File: config.mk
export PLATFORM = asap7
export DESIGN_NAME = ps2_scancode_sequencer
export DESIGN_NICKNAME = d
export VERILOG_FILES = /design/src/rtl/ps2_scancode_sequencer.sv
export SDC_FILE = /design/constraint.sdc
export NUM_CORES = 1
export LEC_CHECK = 0
export BUFFER_PORTS_ARGS = -buffer_cell BUFx2_ASAP7_75t_R
export CELL_PAD_IN_SITES_DETAIL_PLACEMENT = 1
export CELL_PAD_IN_SITES_GLOBAL_PLACEMENT = 1
export CORE_AREA = 1 1 10.1 10.3
export CORNER = WC
export CTS_BUF_LIST = BUFx8_ASAP7_75t_R
export DETAILED_ROUTE_END_ITERATION = 12
export DIE_AREA = 0 0 11.1 11.3
export PLACE_DENSITY_LB_ADDON = 0.2
export SYNTH_ARGS = -nofsm -noshare
export SYNTH_HDL_FRONTEND = slang
export SYNTH_SLANG_ARGS = --single-unit
File: constraint.sdc
# times in ps, capacitances in fF
create_clock -name sys_clk_i -period 676 [get_ports sys_clk_i]
set_input_delay 67.6 -clock sys_clk_i [delete_from_list [all_inputs] [get_ports sys_clk_i]]
set_output_delay 67.6 -clock sys_clk_i [all_outputs]
set_load 5 [all_outputs]
File: src/rtl/ps2_scancode_sequencer.sv
// ps2_scancode_sequencer: folds PS/2 set-2 E0/F0 prefixes from the scan-code FIFO into key events
//
// Parameters:
//   EMIT_BREAKS     1: forward break events, 0: drop them silently
//   PREFIX_TIMEOUT  idle cycles a pending prefix survives before it is discarded as an error
//   TO_W            prefix timer width, must hold PREFIX_TIMEOUT
// Ports:
//   sys_clk_i     system clock
//   rst_n_i       asynchronous active-low reset
//   fifo_empty_i  scan-code FIFO empty flag
//   fifo_data_i   FIFO read data, valid the cycle after a pop
//   fifo_r_en_o   FIFO pop strobe
//   key_valid_o   event available, held until accepted
//   key_ready_i   consumer accepts when valid and ready
//   key_code_o    code byte without prefixes
//   key_ext_o     event carried an E0 prefix
//   key_break_o   event carried an F0 prefix
//   err_pulse_o   one-cycle pulse per protocol error or prefix timeout
//   err_count_o   saturating error count
module ps2_scancode_sequencer #(
  parameter bit EMIT_BREAKS    = 1'b0,
  parameter int PREFIX_TIMEOUT = 1_000_000,
  parameter int TO_W           = 20
) (
  input  logic       sys_clk_i,
  input  logic       rst_n_i,
  input  logic       fifo_empty_i,
  input  logic [7:0] fifo_data_i,
  output logic       fifo_r_en_o,
  output logic       key_valid_o,
  input  logic       key_ready_i,
  output logic [7:0] key_code_o,
  output logic       key_ext_o,
  output logic       key_break_o,
  output logic       err_pulse_o,
  output logic [7:0] err_count_o
);
  typedef enum logic [1:0] {IDLE, READ, HOLD} state_t;
  state_t state_q, state_d;
  logic ext_q, ext_d, brk_q, brk_d;
  logic [TO_W-1:0] timer_q, timer_d;
  logic [7:0] code_q, code_d;
  logic kext_q, kext_d, kbrk_q, kbrk_d;
  logic [7:0] err_q, err_d;
  logic expire, err_byte, drop_break;
  // a prefix only ages while it is pending; expiry takes priority over a pop
  assign expire     = (ext_q | brk_q) && timer_q == TO_W'(PREFIX_TIMEOUT - 1);
  assign err_byte   = fifo_data_i == 8'h00 || fifo_data_i == 8'hFF;
  assign drop_break = brk_q && !EMIT_BREAKS;
  always_ff @(posedge sys_clk_i or negedge rst_n_i) begin
    if (!rst_n_i) begin
      state_q <= IDLE;
      ext_q   <= 1'b0;
      brk_q   <= 1'b0;
      timer_q <= '0;
      code_q  <= 8'h00;
      kext_q  <= 1'b0;
      kbrk_q  <= 1'b0;
      err_q   <= 8'h00;
    end else begin
      state_q <= state_d;
      ext_q   <= ext_d;
      brk_q   <= brk_d;
      timer_q <= timer_d;
      code_q  <= code_d;
      kext_q  <= kext_d;
      kbrk_q  <= kbrk_d;
      err_q   <= err_d;
    end
  end
  always_comb begin
    state_d = state_q;
    ext_d   = ext_q;
    brk_d   = brk_q;
    timer_d = timer_q;
    code_d  = code_q;
    kext_d  = kext_q;
    kbrk_d  = kbrk_q;
    err_d   = (err_pulse_o && err_q != 8'hFF) ? err_q + 8'd1 : err_q;
    case (state_q)
      IDLE: begin
        if (expire) begin
          ext_d   = 1'b0;
          brk_d   = 1'b0;
          timer_d = '0;
        end else if (!fifo_empty_i) begin
          state_d = READ;
        end else if (ext_q | brk_q) begin
          timer_d = timer_q + TO_W'(1);
        end
      end
      READ: begin
        timer_d = '0;
        state_d = IDLE;
        if (fifo_data_i == 8'hE0) begin
          ext_d = 1'b1;
        end else if (fifo_data_i == 8'hF0) begin
          brk_d = 1'b1;
        end else begin
          ext_d = 1'b0;
          brk_d = 1'b0;
          if (!err_byte && !drop_break) begin
            code_d  = fifo_data_i;
            kext_d  = ext_q;
            kbrk_d  = brk_q;
            state_d = HOLD;
          end
        end
      end
      HOLD: state_d = key_ready_i ? IDLE : HOLD;
      default: state_d = IDLE;
    endcase
  end
  // pop is gated by reset so a non-empty FIFO cannot be popped while held in reset
  always_comb begin
    fifo_r_en_o = rst_n_i && state_q == IDLE && !expire && !fifo_empty_i;
    err_pulse_o = (state_q == IDLE && expire) || (state_q == READ && err_byte);
    key_valid_o = state_q == HOLD;
  end
  assign key_code_o  = code_q;
  assign key_ext_o   = kext_q;
  assign key_break_o = kbrk_q;
  assign err_count_o = err_q;
endmodule

-- Yosys cells after proc, flatten, opt, wreduce, memory -nomap -nowiden
Index checks and enable logic that the tools add are counted.
Widths: inputs -> output; s select.
- bits in registers: 42
- latch bits: 0
- bits in writable memories: 0
- memory bits (read-only): 0
- bits of input ports: 12
- output and inout bits: 21
- logic and storage cells: 67
- memories kept: 0
- add/sub/neg operators: 2
- multiply operators: 0
- div/mod/pow operators: 0
- order comparisons: 0
- equality and inequality tests: 14
- shift operators: 0
- muxes and demuxes: 18
- bitwise operators: 3
- reductions and logical operators: 22
- operator list (kind ; number):
    $mux 20 ; 3
    $pmux 20 s2 ; 1
    $eq 8x8->1 const B ; 3
    $add 20x1->20 const B ; 1
    $eq 20x20->1 const B ; 1
    $mux 2 ; 6
    $ne 3x3->1 const B ; 3
    $reduce_and 3->1 ; 3
    $add 8x1->8 const B ; 1
    $logic_and 1x1->1 ; 8
    $logic_not 8->1 ; 1
    $ne 2x2->1 const B ; 4
    $ne 8x8->1 const B ; 1
    $pmux 2 s3 ; 1
    $mux 1 ; 5
    $logic_not 1->1 ; 4
    $pmux 1 s2 ; 2
    $reduce_and 4->1 ; 1
    $eq 2x1->1 const B ; 1
    $eq 2x2->1 const B ; 1
    $logic_not 2->1 ; 1
    $logic_or 1x1->1 ; 2
    $not 1->1 ; 2
    $reduce_and 2->1 ; 1
    other kinds (2) ; 2

-- Longest topological paths before layout
Gate-level depths: netlist of run 1.
- word-level depth: 8
- gate-level depth with buffers: 9
- depth with buffers taken out: 6

-- Least setup slack after synthesis of run 1
Ideal clock, no wire load.
- path type: flip-flop to flip-flop
- start: register timer_q[3]
- end: register timer_q[16]
- library setup time: 34.6 ps
- data arrival time: 513.2 ps
- required time: 641.4 ps
- slack: 128.2 ps
- stages on the path, launching flop included: 8
- path buffers: 1
- period minus slack after synthesis: 547.8 ps
- cell sequence: DFFASRHQNx1 -> OR5x2 -> BUFx6f -> OR4x1 -> OR3x1 -> OR4x1 -> NAND2x1 -> OA21x2
- word-level cells in the longest chain between the ends: 5
- elaborated cells on any way between the ends: 10
- those cells by class: add/sub: 1; eq/ne: 3; mux: 4; reduce/logical: 2
- RTL lines (item ; line ; RTL):
    start, declared ; 41 ; logic [TO_W-1:0] timer_q, timer_d;
    start signal, assigned ; 64 ; timer_q <= timer_d;
    $add 20x1->20 ; 89 ; timer_d = timer_q + TO_W'(1);
    $mux 20 ; 88 ; end else if (ext_q | brk_q) begin
    $mux 20 ; 86 ; end else if (!fifo_empty_i) begin
    $mux 20 ; 82 ; if (expire) begin
    $pmux 20 s2 ; 80 ; case (state_q)
Parallel ways exist; a longest one is shown, timed or not. The select of a mux whose other input is x is not followed.
A chain may end at the register's enable or synchronous reset.

-- Worst setup path in the final report of run 1
- start: register timer_q[3]
- end: output fifo_r_en_o
- word-level cells in the longest chain between the ends: 5
- RTL lines (item ; line ; RTL):
    $eq 20x20->1 ; 47 ; assign expire = (ext_q | brk_q) && timer_q == TO_W'(PREFIX_TIMEOUT - 1);
    $logic_and 1x1->1 ; 47 ;
    $logic_not 1->1 ; 116 ; fifo_r_en_o = rst_n_i && state_q == IDLE && !expire && !fifo_empty_i;
    $logic_and 1x1->1 (2 in series) ; 116 ;
    end, declared ; 29 ; output logic fifo_r_en_o,
No other way between the ends.

==> results of run 1 <==
==> power groups by stage <==
stage / clock [mW] / sequential (mW) / combinational, mW
2_1_floorplan: 0 / 0.0885 / 0.0962
3_3_place_gp: 0 / 0.0945 / 0.109
3_5_place_dp: 0 / 0.0953 / 0.110
4_1_cts: 0.0403 / 0.0943 / 0.110
5_1_grt: 0.0418 / 0.0961 / 0.115
6_report: 0.0393 / 0.0942 / 0.109
==> stage by stage <==
stage	hold WS [ps]	std cells	cell area (µm²)	utilization	worst slack [ps]
final	17.7	407	42.7	0.512	74.8
after global routing	22.1	407	42.7	0.512	54.8
after CTS	21.4	407	42.7	0.512	74.0
after detailed placement	88.7	400	41.7	0.500	105
after global placement	86.4	400	41.7	0.500	117
after floorplan	39.4	310	38.2	-	128
==> registers in the layout (all words and copies together), names as in the netlist <==
name / cells
key_ext_o: 1
timer_q: 20
ext_q: 1
brk_q: 1
key_code_o: 8
key_break_o: 1
err_count_o: 8
state_q: 2
==> cells in the final DEF, fill, tap and decap left out, drive strengths merged, types with 4 or more instances in the layout <==
cell type / netlist / layout
AND2: 16 / 16
AND3: 9 / 9
AND4: 5 / 5
AND5: 4 / 4
AO21: 21 / 21
AOI21: 5 / 5
BUF: 12 / 39
DFFASRHQN: 42 / 42
INV: 38 / 40
NAND2: 19 / 19
NOR2: 11 / 11
OA21: 22 / 22
OAI21: 13 / 13
OR2: 5 / 5
OR3: 20 / 20
OR4: 8 / 8
TIEHI: 1 / 42
==> worst paths after layout <==
kind | end | cells after the start | slack [ps] | start
max | fifo_r_en_o | 6 | 75 | timer_q[3]
min | key_code_o[2] | 1 | 18 | rst_n_i
max reg2reg | timer_q[17] | 6 | 102 | timer_q[3]
min reg2reg | err_count_o[7] | 1 | 88 | err_count_o[7]
max in group asynchronous | err_count_o[6] | 2 | 509 | rst_n_i
min in group sys_clk_i | state_q[1] | 3 | 29 | key_ready_i
==> final cells by class <==
cell class              count  area [µm²]
inverters                  38        1.66
clock inverters             2       0.117
repair buffers             34        2.48
clock buffers               5       0.875
flip-flops and latches     42        15.9
multi-input cells         176        17.8
tie cells                  42        1.84
fillers                   602        40.6
well taps                  68        1.98
==> metal layers <==
metal,global-route usage,vias to the layer above,part of all wire
M1,-,1014,-
M2,0.166,1469,0.38
M3,0.157,117,0.52
M4,0.0194,20,0.080
M5,0.0174,0,0.024
M6,0,0,0
M7,0,-,0
==> kinds of logic (layout without fill, tap and decap cells) <==
kind of cell | after synthesis | count (layout) | share of synthesized area
compound gates | 71 | 71 | 0.211
xor+xnor | 3 | 3 | 0.0132
buf+inv | 50 | 79 | 0.0718
flops | 42 | 42 | 0.438
other cells | 1 | 42 | 0.00120
simple gates | 102 | 102 | 0.265
==> impl_metrics.env, run 1 <==
export IMPL_status="finished clean"
export IMPL_ys_top_cells_by_area="DFFASRHQNx1 44%, OA21x2 6.2%, AO21x1 5.1%"
export IMPL_ys_seq_elements=42
export IMPL_ys_top_cells_by_count="42 x DFFASRHQNx1, 38 x INVx1, 22 x OA21x2"
export IMPL_crit_chain="OR5x2, NOR3x1, AO31x2, NOR3x1, AND2x2, BUFx2"
export IMPL_syn_area_um2=36.4
export IMPL_synth_ff_type="DFFASRHQNx1"
export IMPL_yosysMostFrequentCell="DFFASRHQNx1"
export IMPL_rsz0062_at_grt="false"
export IMPL_wl_per_cell_um=1.82
export IMPL_synthDominantCellAreaShare=0.438
export IMPL_async_reset_ff_frac=1.00
export IMPL_htreeDepth=2
export IMPL_drive_above_1_share=0.274
export IMPL_drt_iter0_drc=80
export IMPL_route_vias_total=2620
export IMPL_max_slew_margin=0.189
export IMPL_netSwitchingPower_mw=0.101
export IMPL_crit_type="register to output pin"
export IMPL_track_usage=0.0743
export IMPL_post_cts_resized=0
export IMPL_totalPowerFinal_mw=0.242
export IMPL_cts_buffers=5
export IMPL_clock_latency_ps=68
export IMPL_worstSetupEndpointType="output pin"
export IMPL_seqPwrFrac=0.388
export IMPL_postCtsSetupBuffers=0
export IMPL_crit_path_start_kind="register"
export IMPL_synthCells=269
export IMPL_maxSlewViolCount=0
export IMPL_ios=33
export IMPL_fp_dieH_um=11.3
export IMPL_fin_crit_ps=601
export IMPL_wl_m4_um=59
export IMPL_drt_total_wl_um=739
export IMPL_ys_types=30
export IMPL_grt_max_degree=24
export IMPL_critPathMaxFanout=11
export IMPL_worst_path_dominant_cell_family="simple AND/OR/NAND/NOR gates"
export IMPL_max_stage_delay_ps=127
export IMPL_die_area_um2=125
export IMPL_max_freq_mhz=1660
export IMPL_port_buffers=32
export IMPL_internal_power_mw=0.141
export IMPL_setup_viol=0
export IMPL_tightest_slew_ps=260
export IMPL_synth_top_area_cell="DFFASRHQNx1"
export IMPL_place_gp_congestion=0.541
export IMPL_avgSynthCellArea_um2=0.135
export IMPL_final_hold_viol_count=0
export IMPL_ant_nets=0
export IMPL_antenna_cells=0
export IMPL_path_common_cell="NOR3x1"
export IMPL_ir_drop_uv=1580
export IMPL_via_per_inst=6.44
export IMPL_seq_area_frac_synth=0.438
export IMPL_tns_ps=0
export IMPL_core_um2=83.3
export IMPL_crit_path_top_delay_cell="OR5x2"
export IMPL_critPathBufInv=1
export IMPL_start_util=0.437
export IMPL_drt_m2_wl_um=278
export IMPL_power_density_nw_per_um2=5680
export IMPL_cp_arrival_ps=534
export IMPL_hold_class="primary input to async pin"
export IMPL_skew_ps=3.74
export IMPL_remaining_drc_errors=0
export IMPL_clockPowerShare=0.162
export IMPL_switching_share=0.417
export IMPL_areaGrowthSynthToFinish_pct=17.3
export IMPL_grt_pass1_wl_mm=1.20
export IMPL_dp_hpwl_um=574
export IMPL_clkTransAtPathRegs_ps=24
export IMPL_die_w_um=11.1
export IMPL_combinationalPowerShare=0.449
export IMPL_hold_buffers=0
export IMPL_cts_root_buf="BUFx8"
export IMPL_yosysWarningCount=1
export IMPL_cts_tree="done"
export IMPL_p_leak_nw=408
export IMPL_nets=351
export IMPL_cts_num_sinks=42
export IMPL_firstDrtPassIters=3
export IMPL_grt_pass1_vias=2429
export IMPL_cp_required_ps=608
export IMPL_drv_cap=0
export IMPL_grt_ovfl_total=0
export IMPL_timing_final_crit_share=0.889
export IMPL_row_count=34
export IMPL_clock_tree_buffer_depth=2
export IMPL_m3_length_um=383
Power figures use the tool's default switching activity.
==> inputs of run 2 (changes only) <==
==> config.mk (replaced) <==
export PLATFORM = asap7
export DESIGN_NAME = ps2_scancode_sequencer
export DESIGN_NICKNAME = d
export VERILOG_FILES = /design/src/rtl/ps2_scancode_sequencer.sv
export SDC_FILE = /design/constraint.sdc
export NUM_CORES = 1
export LEC_CHECK = 0
export BUFFER_PORTS_ARGS = -buffer_cell BUFx2_ASAP7_75t_R
export CELL_PAD_IN_SITES_DETAIL_PLACEMENT = 0
export CELL_PAD_IN_SITES_GLOBAL_PLACEMENT = 2
export CORE_AREA = 1 1 10.7 10.9
export CORNER = WC
export CTS_BUF_LIST = BUFx8_ASAP7_75t_R
export DETAILED_ROUTE_END_ITERATION = 12
export DIE_AREA = 0 0 11.7 11.9
export PLACE_DENSITY_LB_ADDON = 0.2
export SETUP_SLACK_MARGIN = 15.0
export SYNTH_ARGS = -nofsm -noshare
export SYNTH_HDL_FRONTEND = slang
export SYNTH_SLANG_ARGS = --single-unit
==> impl_metrics.env, run 2 (synthesized netlist as in run 1, its figures left out) <==
export IMPL_row_count=36
export IMPL_drt_m2_wl_um=297
export IMPL_nets=352
export IMPL_drt_iter0_drc=41
export IMPL_power_density_nw_per_um2=5740
export IMPL_ant_nets=0
export IMPL_wl_per_cell_um=1.73
export IMPL_fill_cells=549
export IMPL_clkTransAtPathRegs_ps=24
export IMPL_multi_input_area_um2=17.8
export IMPL_setup_viol=0
export IMPL_cp_arrival_ps=522
export IMPL_core_um2=94.0
export IMPL_drt_total_wl_um=715
export IMPL_rsz0062_at_grt="false"
export IMPL_tns_ps=0
export IMPL_port_buffers=32
export IMPL_cp_required_ps=608
export IMPL_drv_cap=0
export IMPL_ios=33
export IMPL_start_util=0.387
export IMPL_die_area_um2=139
export IMPL_crit_path_start_kind="register"
export IMPL_hold_class="primary input to async pin"
export IMPL_grt_pass1_vias=2332
export IMPL_status="finished clean"
export IMPL_drive_above_1_share=0.279
export IMPL_remaining_drc_errors=0
export IMPL_die_w_um=11.7
export IMPL_max_flop_register="timer_q"
export IMPL_tightest_slew_ps=259
export IMPL_grt_max_degree=34
export IMPL_fp_dieH_um=11.9
export IMPL_crit_path_top_delay_cell="OR5x2"
export IMPL_m3_length_um=341
export IMPL_p_leak_nw=413
export IMPL_grt_ovfl_total=0
export IMPL_track_usage=0.0650
export IMPL_htreeDepth=2
export IMPL_cts_tree="done"
export IMPL_final_util=0.458
export IMPL_cts_root_buf="BUFx8"
export IMPL_via_per_inst=6.40
export IMPL_seq_area_um2=15.9
export IMPL_cts_num_sinks=42
export IMPL_clock_latency_ps=69
export IMPL_dp_hpwl_um=537
export IMPL_layout_common_cells="42 x DFFASRHQNx1, 42 x TIEHIx1, 38 x INVx1"
export IMPL_path_common_cell="NOR3x1"
export IMPL_max_slew_margin=0.192
export IMPL_clock_tree_buffer_depth=2
export IMPL_grt_pass1_wl_mm=1.15
export IMPL_max_freq_mhz=1700
export IMPL_cts_buffers=5
export IMPL_worstSetupEndpointType="output pin"
export IMPL_critPathMaxFanout=11
export IMPL_maxSlewViolCount=0
export IMPL_route_vias_total=2645
export IMPL_max_stage_delay_ps=127
export IMPL_final_hold_viol_count=0
export IMPL_areaGrowthSynthToFinish_pct=18.4
export IMPL_antenna_cells=0
export IMPL_skew_ps=4.08
export IMPL_timing_final_crit_share=0.872
export IMPL_wl_m4_um=53
export IMPL_firstDrtPassIters=3
export IMPL_ir_drop_uv=1910
export IMPL_largest_reg_flops=20
export IMPL_fin_crit_ps=590
export IMPL_crit_chain="OR5x2, NOR3x1, AO31x2, NOR3x1, AND2x2, BUFx2"
export IMPL_crit_type="register to output pin"
export IMPL_place_gp_congestion=0.525
==> run 2: cell count changes in the layout (fill, tap and decap cells not counted) <==
| cell | before | now |
|---|---|---|
| BUFx2 | 34 | 35 |
| BUFx8 | 5 | 6 |
| INVx2 | 2 | 1 |
| INVx4 | 0 | 1 |
==> run 2: what timing repair did <==
item	in CTS	in global routing
gates resized for setup	0	0
setup buffers	0	0
hold buffers	0	1
hold endpoints to repair	0	4
==> run 2: where the power goes <==
group | internal [mW] | switching (mW)
logic | 0.0482 | 0.0601
registers | 0.0723 | 0.0212
clock network | 0.0245 | 0.0203
==> run 2: worst max-delay path: cells and delay by family (launching register included) <==
kind,cells,cell delay [ps]
AND/OR/NAND/NOR,4,238
buffers and inverters,1,41
AO/OA/AOI/OAI,1,58
flip-flops,1,114
==> run 2: final cells by class <==
cell class,instances,area share
clock buffer,6,0.0244
timing repair buffer,35,0.0593
tap,72,0.0488
sequential,42,0.370
clock inverter,2,0.00339
multi-input combinational,176,0.413
tie,42,0.0427
inverter,38,0.0386
==> run 2: metal layers <==
layer | up-vias | part of all wire | track usage
M1 | 1017 | - | -
M2 | 1491 | 0.42 | 0.153
M3 | 115 | 0.48 | 0.127
M4 | 22 | 0.074 | 0.0171
M5 | 0 | 0.032 | 0.0213
M6 | 0 | 0 | 0
M7 | - | 0 | 0
==> run 2: final timing paths <==
path                                 from             end  slack [ps]  cells past startpoint
hold / removal                    rst_n_i     timer_q[14]          23                      2
min in group sys_clk_i        key_ready_i      state_q[1]          27                      3
setup / recovery               timer_q[3]     fifo_r_en_o          86                      6
max in group asynchronous         rst_n_i  err_count_o[0]         487                      3
setup reg to reg               timer_q[3]     timer_q[17]         102                      6
hold reg to reg            err_count_o[7]  err_count_o[7]          86                      1
==> run 2: stage by stage <==
| stage | instance area, µm² | hold WS, ps | setup slack (ps) | instances | total power, mW |
|---|---|---|---|---|---|
| finish | 43.1 | 22.5 | 86.4 | 413 | 0.247 |
| global route | 43.1 | 22.2 | 71.4 | 413 | 0.257 |
| CTS | 43.0 | 0.403 | 85.9 | 412 | 0.249 |
| detailed placement | 41.8 | 80.0 | 107 | 404 | 0.204 |
| global placement | 41.8 | 79.6 | 114 | 404 | 0.204 |
| floorplan | 38.2 | 39.4 | 128 | 310 | 0.185 |
==> inputs of run 3 (changes only) <==
--- a/config.mk
+++ b/config.mk
@@ -5,14 +5,15 @@
 export SDC_FILE = /design/constraint.sdc
 export NUM_CORES = 1
 export LEC_CHECK = 0
+export ABC_CLOCK_PERIOD_IN_PS = 676
 export BUFFER_PORTS_ARGS = -buffer_cell BUFx2_ASAP7_75t_R
 export CELL_PAD_IN_SITES_DETAIL_PLACEMENT = 0
 export CELL_PAD_IN_SITES_GLOBAL_PLACEMENT = 2
-export CORE_AREA = 1 1 10.7 10.9
+export CORE_AREA = 1 1 10.2 11.3
 export CORNER = WC
 export CTS_BUF_LIST = BUFx8_ASAP7_75t_R
 export DETAILED_ROUTE_END_ITERATION = 12
-export DIE_AREA = 0 0 11.7 11.9
+export DIE_AREA = 0 0 11.2 12.3
 export PLACE_DENSITY_LB_ADDON = 0.2
 export SETUP_SLACK_MARGIN = 15.0
 export SYNTH_ARGS = -nofsm -noshare
==> constraint.sdc (replaced) <==
# times in ps, capacitances in fF
create_clock -name sys_clk_i -period 676 [get_ports sys_clk_i]
set_input_delay 101.4 -clock sys_clk_i [delete_from_list [all_inputs] [get_ports sys_clk_i]]
set_output_delay 101.4 -clock sys_clk_i [all_outputs]
set_load 5 [all_outputs]
==> impl_metrics.env, run 3 (synthesized netlist as in run 1, its figures left out) <==
export IMPL_status="finished clean"
export IMPL_final_cells=414
export IMPL_clock_tree_buffer_depth=2
export IMPL_tns_ps=0
export IMPL_nets=351
export IMPL_max_freq_mhz=1600
export IMPL_timing_final_crit_share=0.923
export IMPL_hold_class="primary input to async pin"
export IMPL_hold_buffers=0
export IMPL_htreeDepth=2
export IMPL_port_buffers=32
export IMPL_cts_tree="done"
export IMPL_p_leak_nw=412
export IMPL_drv_cap=0
export IMPL_firstDrtPassIters=3
export IMPL_layout_common_cells="42 x DFFASRHQNx1, 42 x TIEHIx1, 38 x INVx1"
export IMPL_route_vias_total=2561
export IMPL_clock_latency_ps=69
export IMPL_critPathMaxFanout=11
export IMPL_grt_pass1_vias=2407
export IMPL_postCtsSetupBuffers=0
export IMPL_tightest_slew_ps=257
export IMPL_die_area_um2=138
export IMPL_drt_iter0_drc=45
export IMPL_start_util=0.399
export IMPL_grt_max_degree=26
export IMPL_largest_reg_flops=20
export IMPL_die_w_um=11.2
export IMPL_row_count=37
export IMPL_ios=33
export IMPL_dp_hpwl_um=520
export IMPL_cp_required_ps=575
export IMPL_maxSlewViolCount=0
export IMPL_crit_path_start_kind="register"
export IMPL_post_cts_resized=0
export IMPL_grt_ovfl_total=0
export IMPL_skew_ps=4.09
export IMPL_fp_dieH_um=12.3
export IMPL_place_inst=406
export IMPL_hold_worst_slack_ps=47.4
export IMPL_place_ws_ps=107
export IMPL_final_hold_viol_count=0
export IMPL_cp_arrival_ps=522
export IMPL_max_slew_margin=0.198
export IMPL_remaining_drc_errors=0
export IMPL_crit_type="register to output pin"
export IMPL_drt_total_wl_um=695
export IMPL_wl_per_cell_um=1.68
export IMPL_cts_root_buf="BUFx8"
export IMPL_grt_pass1_wl_mm=1.15
export IMPL_cts_num_sinks=42
export IMPL_drive_above_1_share=0.276
export IMPL_ir_drop_uv=1810
export IMPL_place_gp_congestion=0.530
export IMPL_setup_slack_ps=52.2
export IMPL_via_per_inst=6.19
export IMPL_areaGrowthSynthToFinish_pct=18.4
export IMPL_rsz0062_at_grt="false"
export IMPL_final_util=0.472
export IMPL_clkTransAtPathRegs_ps=26
export IMPL_fill_cells=510
export IMPL_max_flop_register="timer_q"
export IMPL_cts_buffers=5
export IMPL_fin_crit_ps=624
export IMPL_setup_viol=0
export IMPL_worstSetupEndpointType="output pin"
export IMPL_ant_nets=0
export IMPL_antenna_cells=0
export IMPL_power_density_nw_per_um2=5730
export IMPL_track_usage=0.0646
export IMPL_core_um2=91.2
-- run 3: cell count changes in the layout (fill, tap and decap cells not counted), sizes merged --
| cell | previous run | this run |
|---|---|---|
| BUF | 41 | 40 |
-- run 3: per-stage QoR --
stage / area, µm² / total power [mW]
2_1_floorplan: 38.2 / 0.185
3_3_place_gp: 41.8 / 0.204
3_5_place_dp: 41.8 / 0.203
4_1_cts: 43.0 / 0.248
5_1_grt: 43.0 / 0.257
6_report: 43.0 / 0.247
-- run 3: area by class of cell --
class                      instances  area [µm²]  share of cell area
clock buffer                       6        1.05              0.0244
timing repair buffer              34        2.48              0.0576
clock inverter                     2       0.146             0.00339
tie                               42        1.84              0.0427
tap                               74        2.16              0.0501
multi-input combinational        176        17.8               0.413
sequential                        42        15.9               0.370
inverter                          38        1.66              0.0386
-- run 3: worst paths after layout --
path,from,to,slack [ps],cells past startpoint
max,timer_q[3],fifo_r_en_o,52,6
min,rst_n_i,timer_q[19],47,1
max reg2reg,timer_q[3],timer_q[17],102,6
min reg2reg,err_count_o[7],err_count_o[7],86,1
max in group asynchronous,rst_n_i,key_code_o[3],472,2
min in group sys_clk_i,key_ready_i,state_q[1],61,3
-- run 3: critical path: stages, from the launching register on --
cell and delay (ps):
DFFASRHQNx1 114, OR5x2 126, NOR3x1 42, AO31x2 58, NOR3x1 33, AND2x2 37
BUFx2 42
-- run 3: metal layers --
metal / wire length (µm) / share of wire / vias up / global-route usage
M1: - / - / 1015 / -
M2: 285 / 0.41 / 1425 / 0.147
M3: 351 / 0.51 / 95 / 0.134
M4: 40 / 0.058 / 26 / 0.0163
M5: 18 / 0.026 / 0 / 0.0164
M6: 0 / 0 / 0 / 0
M7: 0 / 0 / - / 0
-- run 3: power by group --
part / switching (mW) / total, mW / internal, mW
Sequential: 0.0214 / 0.0939 / 0.0723
Combinational: 0.0596 / 0.108 / 0.0482
Clock: 0.0202 / 0.0447 / 0.0245
